### config.mk
export PLATFORM = ihp-sg13g2
export DESIGN_NAME = mbe_mul_arbiter
export DESIGN_NICKNAME = d
export VERILOG_FILES = /design/src/rtl/mbe_arb_pkg.sv /design/src/rtl/mbe_res_fifo.sv /design/src/rtl/mbe_mul_arbiter.sv
export SDC_FILE = /design/constraint.sdc
export NUM_CORES = 1
export LEC_CHECK = 0
export BUFFER_PORTS_ARGS = -buffer_cell sg13g2_buf_4
export CORE_MARGIN = 20
export CORE_UTILIZATION = 58
export CTS_CLUSTER_DIAMETER = 200
export DETAILED_ROUTE_END_ITERATION = 8
export GPL_ROUTABILITY_DRIVEN = 0
export GPL_TIMING_DRIVEN = 1
export HOLD_SLACK_MARGIN = 0.1
export PLACE_DENSITY = 0.88
export SYNTH_ARGS = -nofsm -noshare
export SYNTH_HDL_FRONTEND = slang
export SYNTH_SLANG_ARGS = --single-unit
### constraint.sdc
create_clock -name clk_i -period 2.76 [get_ports clk_i]
set_clock_uncertainty 0.15 [all_clocks]
set_input_delay 0.276 -clock clk_i [delete_from_list [all_inputs] [get_ports clk_i]]
set_output_delay 0.276 -clock clk_i [all_outputs]
set_load 0.03 [all_outputs]
### src/rtl/mbe_arb_pkg.sv
// Shared widths, types and the round-robin pick helper for the MBE multiplier arbiter.
package mbe_arb_pkg;

  localparam int DWIDTH = 11;
  localparam int NREQ   = 4;
  localparam int ID_W   = (NREQ > 1) ? $clog2(NREQ) : 1;
  localparam int PWIDTH = 2 * DWIDTH;

  typedef struct packed {
    logic [PWIDTH-1:0] data;
    logic [ID_W-1:0]   id;
  } res_entry_t;

  typedef struct packed {
    logic            found;
    logic [ID_W-1:0] idx;
  } pick_t;

  // Scanning from the far end lets the lowest offset from ptr overwrite the rest.
  function automatic pick_t rr_pick(input logic [NREQ-1:0] valid, input logic [ID_W-1:0] ptr);
    pick_t           pick;
    logic [ID_W-1:0] idx;
    pick = '0;
    for (int i = NREQ - 1; i >= 0; i--) begin
      idx = ID_W'((int'(ptr) + i) % NREQ);
      if (valid[idx]) begin
        pick.found = 1'b1;
        pick.idx   = idx;
      end
    end
    return pick;
  endfunction

endpackage

### src/rtl/mbe_res_fifo.sv
// Synchronous show-ahead FIFO holding id-tagged multiplier products.
module mbe_res_fifo
  import mbe_arb_pkg::*;
#(
  parameter int DEPTH = 4
) (
  input  logic       clk_i,
  input  logic       rst_i,
  input  logic       push_i,
  input  res_entry_t push_data_i,
  input  logic       pop_i,
  output res_entry_t head_o,
  output logic       full_o,
  output logic       empty_o
);
  localparam int AW = (DEPTH > 1) ? $clog2(DEPTH) : 1;
  localparam int CW = $clog2(DEPTH + 1);

  res_entry_t    r_mem [DEPTH];
  logic [AW-1:0] r_wr_ptr;
  logic [AW-1:0] r_rd_ptr;
  logic [CW-1:0] r_count;
  logic          w_do_push;
  logic          w_do_pop;

  function automatic logic [AW-1:0] wrap_inc(input logic [AW-1:0] p);
    return (p == AW'(DEPTH - 1)) ? '0 : p + 1'b1;
  endfunction

  assign full_o    = (r_count == CW'(DEPTH));
  assign empty_o   = (r_count == '0);
  assign w_do_push = push_i & ~full_o;
  assign w_do_pop  = pop_i & ~empty_o;
  assign head_o    = r_mem[r_rd_ptr];

  // NOTE: storage is not reset; r_count alone decides which entries are live.
  always_ff @(posedge clk_i) begin
    if (w_do_push) r_mem[r_wr_ptr] <= push_data_i;
  end

  always_ff @(posedge clk_i) begin
    if (rst_i) begin
      r_wr_ptr <= '0;
      r_rd_ptr <= '0;
      r_count  <= '0;
    end else begin
      if (w_do_push) r_wr_ptr <= wrap_inc(r_wr_ptr);
      if (w_do_pop)  r_rd_ptr <= wrap_inc(r_rd_ptr);
      case ({w_do_push, w_do_pop})
        2'b10:   r_count <= r_count + 1'b1;
        2'b01:   r_count <= r_count - 1'b1;
        default: ;
      endcase
    end
  end

endmodule

### src/rtl/mbe_mul_arbiter.sv
// Round-robin arbiter sharing one pipelined MBE multiplier among NREQ requesters,
// with id tags carried through the multiplier and credit-protected result buffering.
module mbe_mul_arbiter
  import mbe_arb_pkg::*;
#(
  parameter int MUL_LAT    = 2,
  parameter int FIFO_DEPTH = 4
) (
  input  logic                   clk_i,
  input  logic                   rst_i,
  input  logic [NREQ-1:0]        req_valid_i,
  output logic [NREQ-1:0]        req_ready_o,
  input  logic [NREQ*DWIDTH-1:0] req_a_i,
  input  logic [NREQ*DWIDTH-1:0] req_b_i,
  output logic [DWIDTH-1:0]      mul_a_o,
  output logic [DWIDTH-1:0]      mul_b_o,
  output logic                   mul_valid_o,
  input  logic [PWIDTH-1:0]      mul_result_i,
  output logic                   res_valid_o,
  input  logic                   res_ready_i,
  output logic [PWIDTH-1:0]      res_data_o,
  output logic [ID_W-1:0]        res_id_o,
  output logic                   busy_o
);
  localparam int OCC_W = $clog2(FIFO_DEPTH + 1);

  if (MUL_LAT < 1 || FIFO_DEPTH < 1) begin : g_bad_param
    $error("mbe_mul_arbiter: MUL_LAT and FIFO_DEPTH must be >= 1");
  end

  logic [ID_W-1:0]  r_rr_ptr;
  logic [OCC_W-1:0] r_occ;
  logic             r_tag_vld [MUL_LAT];
  logic [ID_W-1:0]  r_tag_id  [MUL_LAT];
  pick_t            w_pick;
  logic             w_can_issue;
  logic             w_issue;
  logic             w_push;
  logic             w_pop;
  logic             w_full;
  logic             w_empty;
  res_entry_t       w_push_entry;
  res_entry_t       w_head;

  // Credit counts everything issued but not yet popped, so the FIFO can never overflow.
  assign w_pick      = rr_pick(req_valid_i, r_rr_ptr);
  assign w_can_issue = (r_occ < OCC_W'(FIFO_DEPTH));
  assign w_issue     = w_pick.found & w_can_issue;
  assign mul_valid_o = w_issue;

  // NOTE: every always_comb output gets a default first so no path can infer a latch.
  always_comb begin
    req_ready_o = '0;
    mul_a_o     = '0;
    mul_b_o     = '0;
    if (w_issue) begin
      req_ready_o[w_pick.idx] = 1'b1;
      mul_a_o = req_a_i[w_pick.idx * DWIDTH +: DWIDTH];
      mul_b_o = req_b_i[w_pick.idx * DWIDTH +: DWIDTH];
    end
  end

  // NOTE: sequential state uses non-blocking assignments so each flop samples pre-edge values.
  always_ff @(posedge clk_i) begin
    if (rst_i) begin
      r_rr_ptr <= '0;
      r_occ    <= '0;
    end else begin
      if (w_issue) r_rr_ptr <= (w_pick.idx == ID_W'(NREQ - 1)) ? '0 : w_pick.idx + 1'b1;
      case ({w_issue, w_pop})
        2'b10:   r_occ <= r_occ + 1'b1;
        2'b01:   r_occ <= r_occ - 1'b1;
        default: ;
      endcase
    end
  end

  // Only the valid bits need reset; stale multiplier outputs are then never captured.
  always_ff @(posedge clk_i) begin
    if (rst_i) begin
      for (int s = 0; s < MUL_LAT; s++) r_tag_vld[s] <= 1'b0;
    end else begin
      r_tag_vld[0] <= w_issue;
      for (int s = 1; s < MUL_LAT; s++) r_tag_vld[s] <= r_tag_vld[s-1];
    end
  end

  always_ff @(posedge clk_i) begin
    r_tag_id[0] <= w_pick.idx;
    for (int s = 1; s < MUL_LAT; s++) r_tag_id[s] <= r_tag_id[s-1];
  end

  assign w_push       = r_tag_vld[MUL_LAT-1];
  assign w_push_entry = '{data: mul_result_i, id: r_tag_id[MUL_LAT-1]};
  assign w_pop        = res_valid_o & res_ready_i;

  mbe_res_fifo #(
    .DEPTH (FIFO_DEPTH)
  ) u_res_fifo (
    .clk_i       (clk_i),
    .rst_i       (rst_i),
    .push_i      (w_push),
    .push_data_i (w_push_entry),
    .pop_i       (w_pop),
    .head_o      (w_head),
    .full_o      (w_full),
    .empty_o     (w_empty)
  );

  assign res_valid_o = ~w_empty;
  assign res_data_o  = w_empty ? '0 : w_head.data;
  assign res_id_o    = w_empty ? '0 : w_head.id;
  assign busy_o      = (r_occ != '0);

  a_no_overflow: assert property (@(posedge clk_i) disable iff (rst_i) !(w_push && w_full))
    else $error("mbe_mul_arbiter: result FIFO push while full");

endmodule

## Word level (Yosys, flattened, before mapping)

Memories as Yosys holds them, arrays and structs flattened. A register that Yosys moved wholly into a read port is not among the register bits.
Cells that the tools add are included.

| operators by class | value |
|---|---|
| $add $sub $neg | 10 |
| $mul | 1 |
| order comparisons | 7 |
| equal/unequal tests | 8 |
| shift operators | 2 |
| multiplexer cells | 33 |
| bitwise operators | 8 |
| reduce and logical (&&, ||, !) cells | 5 |

Operator list:

| cell | count |
|---|---|
| variable part select 44 x 7 -> 11 bit | 2 |
| two-way mux 11 bit | 2 |
| two-way mux 22 bit | 1 |
| less-than comparator 2 x 3 -> 1 bit, second input constant | 5 |
| two-way mux 1 bit | 12 |
| two-way mux 2 bit | 6 |
| two-way mux 3 bit | 4 |
| case mux 3 bit (2 select lines) | 2 |
| equality test 2 bit, second input constant | 5 |
| adder 2 x 1 -> 2 bit, second input constant | 4 |
| binary-select mux 1 bit (select 2 bit) | 4 |
| adder 3 x 1 -> 3 bit, second input constant | 2 |
| multiplier 2 x 4 -> 6 bit, second input constant | 1 |
| subtractor 3 x 1 -> 3 bit, second input constant | 2 |
| adder 2 bit, second input constant | 2 |
| bitwise AND 1 bit | 4 |
| equality test 2 x 1 -> 1 bit, second input constant | 2 |
| two-way mux 4 bit | 1 |
| nonzero test 2 bit | 2 |
| equality test 3 bit, second input constant | 1 |
| zero test 3 bit | 1 |
| less-than comparator 3 bit, second input constant | 1 |
| nonzero test 3 bit | 1 |
| demux 1 bit (select 2 bit) | 1 |
| other kinds (4) | 6 |

| word-level totals | value |
|---|---|
| register bits | 12 |
| memory bits (writable) | 102 |
| input bits | 117 |
| output and inout port bits | 53 |
| memories | 3 |

Memory list:

| name | words | bits a word | rd ports | clocked after Yosys merged registers in | write ports | line | RTL |
|---|---|---|---|---|---|---|---|
| u_res_fifo.r_mem | 4 | 24 | 1 | 1 | 1 | mbe_res_fifo.sv:19 | `res_entry_t r_mem [DEPTH];` |
| r_tag_id | 2 | 2 | 2 | 0 | 2 | mbe_mul_arbiter.sv:34 | `logic [ID_W-1:0] r_tag_id [MUL_LAT];` |
| r_tag_vld | 2 | 1 | 2 | 0 | 2 | mbe_mul_arbiter.sv:33 | `logic r_tag_vld [MUL_LAT];` |

## Logic depth before layout (Yosys ltp)

Gate-level depths: netlist (run 1).

| logic depth | value |
|---|---|
| word-level depth | 12 |
| gate-level depth with buffers | 8 |

## By module

Synthesis (run 1) repeated with hierarchy kept, for this count alone.

| unflattened totals | value |
|---|---|
| cells, all modules | 424 |
| area total of the unflattened synthesis | 10973.5 µm² |

Modules (own cells, without submodules):

| module | instances | cells each | area each (µm²) | sequential area each (µm²) |
|---|---|---|---|---|
| mbe_res_fifo | 1 | 288 | 8567.6 | 5143.8 |
| mbe_mul_arbiter | 1 | 136 | 2405.9 | 538.9 |

## Worst setup path before layout (run 1)

No wires, ideal clock.

| timing path | value |
|---|---|
| path type | input -> output |
| start point | input port req_valid_i[2] |
| end point | output port mul_a_o[0] |
| arrival time | 1.203 ns |
| path slack | 1.131 ns |
| cell stages on the path | 7 |
| buffers on the path | 2 |
| cells stage by stage | nor2b_1 -> a21o_1 -> a221oi_1 -> buf_8 -> buf_16 -> mux4_1 -> and2_1 |

| on the way | value |
|---|---|
| word-level cells in the longest chain between the ends | 9 |

Ends and longest elaborated chain:

| element | line | RTL |
|---|---|---|
| from (decl) | mbe_mul_arbiter.sv:11 | `input logic [NREQ-1:0] req_valid_i,` |
| binary-select mux 1 bit (select 2 bit) | mbe_arb_pkg.sv:26 | `if (valid[idx]) begin` |
| two-way mux 1 bit (implied by the code) | mbe_arb_pkg.sv:26 |  |
| two-way mux 3 bit (3 in series) | mbe_arb_pkg.sv:26 |  |
| two-way mux 3 bit (*) | mbe_arb_pkg.sv:26 |  |
| multiplier 2 x 4 -> 6 bit | mbe_mul_arbiter.sv:58 | `mul_a_o = req_a_i[w_pick.idx * DWIDTH +: DWIDTH];` |
| variable part select 44 x 7 -> 11 bit | mbe_mul_arbiter.sv:58 |  |
| two-way mux 11 bit (*) | mbe_mul_arbiter.sv:56 | `if (w_issue) begin` |
| to (decl) | mbe_mul_arbiter.sv:15 | `output logic [DWIDTH-1:0] mul_a_o,` |

Every way passes the cells marked *; elsewhere a longest branch is shown, timed or not. The select of a mux whose other input is x is not followed.

## Worst setup path in the final report (run 1)

| timing path | value |
|---|---|
| start point | input port req_valid_i[3] |
| end point | output port mul_a_o[0] |

Same word-level chain as after synthesis.

==> run_results.csv, run 1 <==
group,metric,value,unit
route,drt-pass1-iter-count,4,
floorplan,taps,0,
job,drv_cap,0,
route,num_vias,4460,
yosys,ys_types,35,
floorplan,die-height,177,microns
clock_network,cts.sinks,116,
yosys,ys_warn_count,1,
place,place_ws,0.657,ns
clock_network,htree_num_levels,5,
hold_path,hold_start,"r_tag_vld[0][0]",
yosys,yosys_most_used_dff,"dfrbpq_1",
timing,fin_crit_sh,0.894,
critical_path,cpMostUsedCell,"buf_4",
critical_path,arrival,2.04,ns
critical_path,startpoint,"req_valid_i[3]",
timing,hold_viol,0,
timing,finalWorstSetupSlack,0.293,ns
place,dpl_cell_area,0.0140,sq mm
critical_path,worst-r2r-cell-count,5,
grt,grt_start_max_net_pins,17,
critical_path,slowest_delay,0.40,ns
yosys,synth_seq_area_share,0.521,
floorplan,row_count,35,
timing,finalCriticalPeriod,2.47,ns
power,power.density,468,mW/mm^2
yosys,synth.most_common_cell,"dfrbpq_1",
critical_path,path_delay_family,"buffers and inverters",
route,drtIter0Drc,236,
timing,max_slew_margin,0.809,
grt,grt_pass1_vias,5035,
route,wl_metal2,13700,microns
critical_path,worst_r2r_endpoint,"u_res_fifo.r_mem[2][20]",
route,ant_nets,0,
timing,finalSetupTns,0,ns
route,postRouteWirelength,25000,microns
floorplan,die_area,0.0314,sq mm
finish,syn_to_final_growth,40.7,%
critical_path,worstPathRequired,2.33,ns
timing,max_freq,405,MHz
critical_path,reg2reg_from,"u_res_fifo.r_count[0]",
clock_network,root_buffer,"buf_4",
route,vias_per_cell,5.60,
hold_path,min_to,"r_tag_vld[0][1]",
timing,drv_slew,0,
floorplan,initial_utilization,0.603,
critical_path,worst-path-buf-inv,5,
timing,setup_violations,0,
grt,antenna_found_initial,0,
finish,fill_cells,554,
critical_path,cpMaxStageDelayCell,"buf_1",
yosys,synth_seq_cells,116,
timing,drv_fanout,1,
clock_network,numCtsBuffers,49,
grt,grt_remaining_overflow,0,
route,drc,0,
place,dp_hpwl,18600,microns
yosys,netlist_area,0.0109,sq mm
hold_path,hp-class,"reg2reg",
floorplan,io_pins,170,
floorplan,dieWidth,177,microns
clock_network,clockBufferDepth,3,
clock_network,cts-resized-gates,0,
critical_path,reg2reg_slack,1.01,ns
floorplan,core-area,0.0181,sq mm
critical_path,worst-setup-path-type,"in2out",
route,wl_per_cell,31.4,microns
finish,drive_gt1_frac,0.282,
yosys,avgSynthCellArea,25.9,sq um
finish,stdcell_area,0.0154,sq mm
status,status,"finished, violations left",
timing,rsz0062_at_grt,"no",
route,metal3WireLength,10800,microns
critical_path,cp-start-kind,"input pin",
place,io_buffers,169,
yosys,synth_area_leader_cell,"dfrbpq_1",
power,leakage,326,nW
yosys,synth_top_area_share,0.521,
yosys,ys_top_cells_by_area,"dfrbpq_1 52%, mux2_1 16%, mux4_1 16%, nor2b_1 2.6%, and2_1 2.2%",
hold_path,hold_depth,1,
status,violations,"max-fanout violations",
route,wl_metal4,484,microns
timing,tightest_slew,0.478,ns
clock_network,clock_latency,0.42,ns
grt,grt_pass1_wl,38400,microns
critical_path,critPathMaxFanout,8,
clock_network,cts.clk_slew.worst_paths,0.04,ns
critical_path,crit_chain,"dlygate4sd3_1 > buf_4 > inv_1 > a21o_1 > a221oi_1 > buf_1 > mux4_1 > and2_1 > buf_4",
yosys,syn_inst,421,
finish,fin_nets,904,
critical_path,end_kind,"output port",
finish,num_antenna_cells,0,
clock_network,cts_tree,"done",
yosys,ys_top_cells_by_count,"116 x dfrbpq_1, 97 x mux2_1, 46 x mux4_1",
power,ir_drop,8.23,mV
grt,gr-usage-all-layers,0.111,
per-stage QoR:
| step | hold slack (ns) | std cells | utilization | power (mW) |
|---|---|---|---|---|
| floorplan | 0.0336 | 536 | - | 4.94 |
| global placement | 0.0347 | 708 | 0.772 | 5.65 |
| detailed placement | 0.0348 | 708 | 0.772 | 5.74 |
| CTS | 0.117 | 797 | 0.849 | 7.16 |
| global route | 0.124 | 797 | 0.849 | 7.47 |
| finish | 0.113 | 797 | 0.849 | 7.18 |
cells by family (layout without fill, tap and decap cells):
kind of cell / Yosys count / after routing / synth area share
buffers and inverters: 40 / 301 / 0.0480
muxes: 143 / 143 / 0.322
DFF: 116 / 116 / 0.521
and+or+nand+nor: 93 / 93 / 0.0801
xor gates and xnor gates: 7 / 7 / 0.00931
AOI/OAI and AO/OA: 21 / 21 / 0.0193
other: 1 / 116 / 0.000665
power by group:
part,switching (mW),internal [mW]
clock network,0.520,0.872
registers,0.236,2.98
logic,1.10,1.47
total,1.86,5.32
metal layers:
| metal | share of wire | vias to the layer above | GRT usage |
|---|---|---|---|
| Metal5 | 0 | - | 0 |
| Metal4 | 0.019 | 0 | 0.00146 |
| Metal3 | 0.43 | 97 | 0.169 |
| Metal2 | 0.55 | 2062 | 0.289 |
| Metal1 | - | 2301 | - |
state kept, by name, indices dropped and copies added, names as in the netlist, named ones only:
name and flops:
u_res_fifo.r_mem 96, r_occ 3, u_res_fifo.r_count 3, r_rr_ptr 2, u_res_fifo.r_wr_ptr 2, r_tag_id 4
u_res_fifo.r_rd_ptr 2, r_tag_vld 2
final cells by class:
class / count / area (sq um) / area share
tie: 116 / 842 / 0.0548
clock inverter: 12 / 65.3 / 0.00425
sequential: 116 / 5680 / 0.370
timing repair buffer: 234 / 3180 / 0.207
inverter: 6 / 32.7 / 0.00213
clock buffer: 49 / 856 / 0.0558
multi-input combinational: 264 / 4700 / 0.306
repair_timing:
| item | CTS | global route |
|---|---|---|
| hold endpoints to repair | 101 | 0 |
| hold buffers | 28 | 0 |
| setup buffers | 0 | 0 |
| endpoints found under the setup margin | 0 | 0 |
cells in the final DEF (no fill, tap or decap), types with 2 or more instances in the layout:
| master | synthesis | routed |
|---|---|---|
| a21o_1 | 2 | 2 |
| a21oi_1 | 13 | 13 |
| and2_1 | 27 | 27 |
| buf_1 | 11 | 37 |
| buf_4 | 8 | 202 |
| buf_8 | 6 | 16 |
| dfrbpq_1 | 116 | 116 |
| dlygate4sd3_1 | 0 | 28 |
| inv_1 | 6 | 18 |
| mux2_1 | 97 | 97 |
| mux4_1 | 46 | 46 |
| nand2b_1 | 5 | 5 |
| nand3_1 | 4 | 4 |
| nor2_1 | 8 | 8 |
| nor2_2 | 2 | 2 |
| nor2b_1 | 31 | 31 |
| nor3_1 | 2 | 2 |
| nor4_1 | 2 | 2 |
| o21ai_1 | 3 | 3 |
| or2_1 | 4 | 4 |
| tiehi | 1 | 116 |
| xnor2_1 | 5 | 5 |
| xor2_1 | 2 | 2 |
worst max-delay path by stage:
stage	cells after the start	slack, ns	end
2_1_floorplan	7	1.13	mul_a_o[0]
3_3_place_gp	8	0.73	mul_b_o[1]
3_5_place_dp	8	0.66	mul_a_o[2]
4_1_cts	9	0.31	mul_a_o[2]
5_1_grt	9	0.23	mul_a_o[2]
6_report	9	0.29	mul_a_o[0]
worst reg2reg max path: stages (launching register included):
cell and delay (ns):
dfrbpq_1 0.26, nor2_1 0.08, a21oi_2 0.18, nand3b_1 0.46
buf_1 0.30, mux2_1 0.20
Power figures use the tool's default switching activity.
==> inputs of run 2 (changes only) <==
PLACE_DENSITY = 0.91   (was 0.88)
==> run 2 against run 1 <==
  * The flow still finishes with violations (max-fanout violations)
  * Hold slack gained 0.0012 ns
  * Count of clock-buffer cells in the layout is the same
  * Routed wire length grew 1.2%
  * Global-route usage shrank 0.054 points
  * Fmax shrank 4.3%
  * Sequential power is essentially flat
  * Combinational power is essentially flat
  * Critical path type unchanged
  * Critical endpoint is now mul_a_o[3]
  * Largest power group unchanged
==> run_results.csv, run 2 (synthesized netlist as in run 1, its figures left out) <==
group,metric,value,unit
route,metal3WireLength,11200,microns
critical_path,cp-start-kind,"input pin",
grt,grt_start_max_net_pins,17,
route,num_vias,4553,
route,drtIter0Drc,250,
route,vias_per_cell,5.71,
clock_network,numCtsBuffers,49,
power,power.density,468,mW/mm^2
clock_network,cts.sinks,116,
floorplan,io_pins,170,
grt,gr-usage-all-layers,0.111,
clock_network,cts_tree,"done",
floorplan,row_count,35,
route,wl_metal2,13000,microns
finish,fin_nets,905,
floorplan,taps,0,
timing,finalSetupTns,0,ns
floorplan,die_area,0.0314,sq mm
timing,drv_slew,0,
clock_network,clock_latency,0.42,ns
clock_network,cts_setup_buffers,0,
timing,drv_fanout,1,
timing,tightest_slew,0.549,ns
floorplan,dieWidth,177,microns
grt,antenna_found_initial,0,
hold_path,hp-class,"reg2reg",
finish,top_regs,"u_res_fifo.r_mem: 96 flops, r_tag_id: 4 flops",
critical_path,worstPathRequired,2.33,ns
timing,rsz0062_at_grt,"no",
route,ant_nets,0,
place,placed_cells,709,
status,violations,"max-fanout violations",
place,io_buffers,169,
finish,multi_input_area,0.00470,sq mm
critical_path,arrival,2.15,ns
clock_network,clockBufferDepth,3,
job,drv_cap,0,
grt,grt_pass1_wl,38500,microns
finish,num_antenna_cells,0,
grt,grt_remaining_overflow,0,
power,ir_drop,10.1,mV
finish,largest_register_ffs,96,
critical_path,end_kind,"output port",
power,leakage,334,nW
clock_network,cts.clk_slew.worst_paths,0.03,ns
place,dp_hpwl,18300,microns
grt,grt_pass1_vias,4998,
timing,finalCriticalPeriod,2.58,ns
status,status,"finished, violations left",
route,drt-pass1-iter-count,4,
finish,fill_cells,520,
finish,syn_to_final_growth,40.8,%
timing,max_freq,388,MHz
critical_path,worst-setup-path-type,"in2out",
timing,max_slew_margin,0.781,
floorplan,initial_utilization,0.603,
floorplan,core-area,0.0181,sq mm
finish,drive_gt1_frac,0.283,
finish,stdcell_area,0.0154,sq mm
finish,regArea,0.00568,sq mm
finish,fin_cells,798,
route,wl_metal4,1100,microns
route,postRouteWirelength,25300,microns
finish,top_register,"u_res_fifo.r_mem",
place,dpl_cell_area,0.0140,sq mm
route,wl_per_cell,31.7,microns
route,drc,0,
finish,final_cell_mix,"202 x buf_4, 116 x dfrbpq_1, 116 x tiehi",
critical_path,critPathMaxFanout,7,
clock_network,htree_num_levels,5,
timing,setup_violations,0,
timing,fin_crit_sh,0.934,
floorplan,die-height,177,microns
clock_network,root_buffer,"buf_4",
finish,mostFrequentLayoutCell,"buf_4",
timing,hold_viol,0,
## run 2: worst paths after layout
check | depth (start not counted) | to | from | slack, ns
worst min register to register | 1 | r_tag_vld[0][1] | r_tag_vld[0][0] | 0.11
worst max-delay path | 9 | mul_a_o[3] | req_valid_i[3] | 0.18
worst min-delay path | 1 | r_tag_vld[0][1] | r_tag_vld[0][0] | 0.11
worst max register to register | 5 | u_res_fifo.r_mem[2][19] | u_res_fifo.r_count[0] | 0.95
## run 2: critical path, stage by stage
cell and delay [ns]:
dlygate4sd3_1 0.35, buf_4 0.09, inv_1 0.05, a21o_1 0.12, a221oi_1 0.45, buf_1 0.34, mux4_1 0.29, and2_1 0.09
buf_4 0.10
## run 2: area by class of cell
type | count | area share
clock buffer | 49 | 0.0557
tie | 116 | 0.0548
inverter | 6 | 0.00213
sequential | 116 | 0.370
timing repair buffer | 235 | 0.207
multi-input combinational | 264 | 0.306
clock inverter | 12 | 0.00425
## run 2: repair_timing
item,CTS,global route
resized for setup,0,0
hold endpoints to repair,106,0
hold buffers,28,0
## run 2: per-stage QoR
step	hold slack (ns)	util	power (mW)	worst slack, ns
after CTS	0.118	0.849	7.16	0.210
after global placement	0.0346	0.773	5.66	0.647
final	0.115	0.849	7.20	0.182
after global routing	0.130	0.849	7.48	0.117
after detailed placement	0.0342	0.773	5.74	0.574
after floorplan	0.0336	-	4.94	1.13
## run 2: layer usage
layer | vias to the layer above | track usage | share of wire
Metal4 | 0 | 0.00670 | 0.043
Metal1 | 2315 | - | -
Metal3 | 130 | 0.170 | 0.44
Metal5 | - | 0 | 0
Metal2 | 2108 | 0.280 | 0.51
## run 2: where the power goes
group          internal [mW]  switching, mW
registers               2.98          0.234
logic                   1.47           1.09
clock network          0.872          0.542
==> inputs of run 3 (changes only) <==
GPL_TIMING_DRIVEN = 0   (was 1)
PLACE_DENSITY = not set   (was 0.91)
PLACE_DENSITY_LB_ADDON = 0.05   (was not set)
==> run 3 against run 2 <==
  * The run still ends with max-fanout violations unresolved
  * Combinational power rose by 6%
  * Hold slack got worse by 0.0040 ns
  * Utilization rose by 2.0 points
  * Cell count rose by 2.3%
  * Largest power group unchanged
==> run_results.csv, run 3 (synthesized netlist as in run 1, its figures left out) <==
group,metric,value,unit
critical_path,cp-start-kind,"flop",
clock_network,clock_latency,0.42,ns
route,drtIter0Drc,179,
clock_network,clockBufferDepth,3,
route,postRouteWirelength,25400,microns
critical_path,crit_chain,"nor2b_1 > a21o_1 > a221oi_1 > buf_8 > buf_16 > buf_1 > mux4_1 > and2_1 > buf_4",
finish,mostFrequentLayoutCell,"buf_4",
clock_network,root_buffer,"buf_4",
place,dp_hpwl,19300,microns
timing,rsz0062_at_grt,"no",
clock_network,cts.sinks,116,
route,drc,0,
grt,grt_pass1_vias,5001,
hold_path,hp-class,"reg2reg",
clock_network,cts_setup_buffers,0,
finish,largest_register_ffs,96,
critical_path,worst-path-buf-inv,4,
critical_path,arrival,2.02,ns
clock_network,cts_tree,"done",
floorplan,die_area,0.0314,sq mm
timing,drv_fanout,1,
route,wl_metal2,13700,microns
timing,drv_slew,0,
critical_path,slowest_delay,0.32,ns
timing,hold_viol,0,
critical_path,end_kind,"output port",
timing,finalCriticalPeriod,2.44,ns
floorplan,core-area,0.0181,sq mm
timing,tightest_slew,0.458,ns
grt,antenna_found_initial,0,
status,status,"finished, violations left",
floorplan,row_count,35,
finish,num_antenna_cells,0,
floorplan,initial_utilization,0.603,
critical_path,critPathMaxFanout,8,
place,dpl_cell_area,0.0144,sq mm
route,num_vias,4510,
timing,setup_violations,0,
job,drv_cap,0,
clock_network,htree_num_levels,5,
finish,syn_to_final_growth,44.1,%
timing,finalSetupTns,0,ns
power,power.density,465,mW/mm^2
finish,top_regs,"u_res_fifo.r_mem: 96 flops, r_tag_id: 4 flops",
critical_path,cpMaxStageDelayCell,"mux4_1",
clock_network,numCtsBuffers,49,
floorplan,die-height,177,microns
finish,final_cell_mix,"209 x buf_4, 116 x dfrbpq_1, 116 x tiehi",
critical_path,path_delay_family,"buffers and inverters",
critical_path,worst-setup-path-type,"reg2out",
timing,fin_crit_sh,0.886,
route,vias_per_cell,5.53,
grt,grt_remaining_overflow,0,
route,metal3WireLength,11300,microns
timing,max_slew_margin,0.817,
critical_path,worstPathRequired,2.33,ns
place,io_buffers,168,
finish,top_register,"u_res_fifo.r_mem",
route,drt-pass1-iter-count,4,
power,ir_drop,3.78,mV
route,wl_per_cell,31.2,microns
timing,max_freq,409,MHz
finish,fin_nets,923,
route,wl_metal4,449,microns
power,leakage,313,nW
grt,grt_pass1_wl,38300,microns
floorplan,dieWidth,177,microns
floorplan,taps,0,
finish,final_util,0.869,
grt,grt_start_max_net_pins,17,
power,p_total,7.32,mW
floorplan,io_pins,170,
finish,stdcell_area,0.0157,sq mm
status,violations,"max-fanout violations",
grt,gr-usage-all-layers,0.111,
clock_network,cts.clk_slew.worst_paths,0.04,ns
finish,drive_gt1_frac,0.303,
route,ant_nets,0,
## run 3: cell types whose count changed in the layout (fill, tap and decap cells not counted), sizes merged
cell	delta
dlygate4sd3	-1
buf	+19
## run 3: area by class of cell
type / count / area [sq um]
buffer: 34 / 492
inverter: 6 / 32.7
clock inverter: 12 / 65.3
multi-input combinational: 264 / 4700
clock buffer: 49 / 856
fill: 517 / 2380
timing repair buffer: 219 / 3050
sequential: 116 / 5680
tie: 116 / 842
## run 3: where the power goes
group	total, mW	internal (mW)	switching [mW]
Sequential	3.19	2.98	0.208
Combinational	2.72	1.57	1.15
Clock	1.41	0.872	0.536
## run 3: path summary, 6_finish.rpt
check / from / endpoint / slack (ns) / cells after the start
worst max-delay path: r_rr_ptr[0] / mul_a_o[8] / 0.32 / 9
worst max register to register: u_res_fifo.r_count[0] / u_res_fifo.r_mem[0][4] / 0.99 / 8
worst min-delay path: r_tag_vld[0][0] / r_tag_vld[0][1] / 0.11 / 1
worst min register to register: r_tag_vld[0][0] / r_tag_vld[0][1] / 0.11 / 1
## run 3: per-stage QoR
| step | hold WS [ns] | std cells | setup WS [ns] |
|---|---|---|---|
| floorplan | 0.0336 | 536 | 1.13 |
| global placement | 0.0354 | 704 | 0.975 |
| detailed placement | 0.0342 | 728 | 0.565 |
| CTS | 0.112 | 816 | 0.289 |
| global route | 0.126 | 816 | 0.185 |
| finish | 0.111 | 816 | 0.316 |
## run 3: timing repair
action	CTS	global route
hold buffers	27	0
resized for setup	0	0
hold endpoints to repair	99	0
## run 3: layer usage
metal | global-route usage | part of all wire | vias up
Metal3 | 0.174 | 0.45 | 68
Metal4 | 0 | 0.018 | 0
Metal1 | - | - | 2348
Metal5 | 0 | 0 | -
Metal2 | 0.283 | 0.54 | 2094
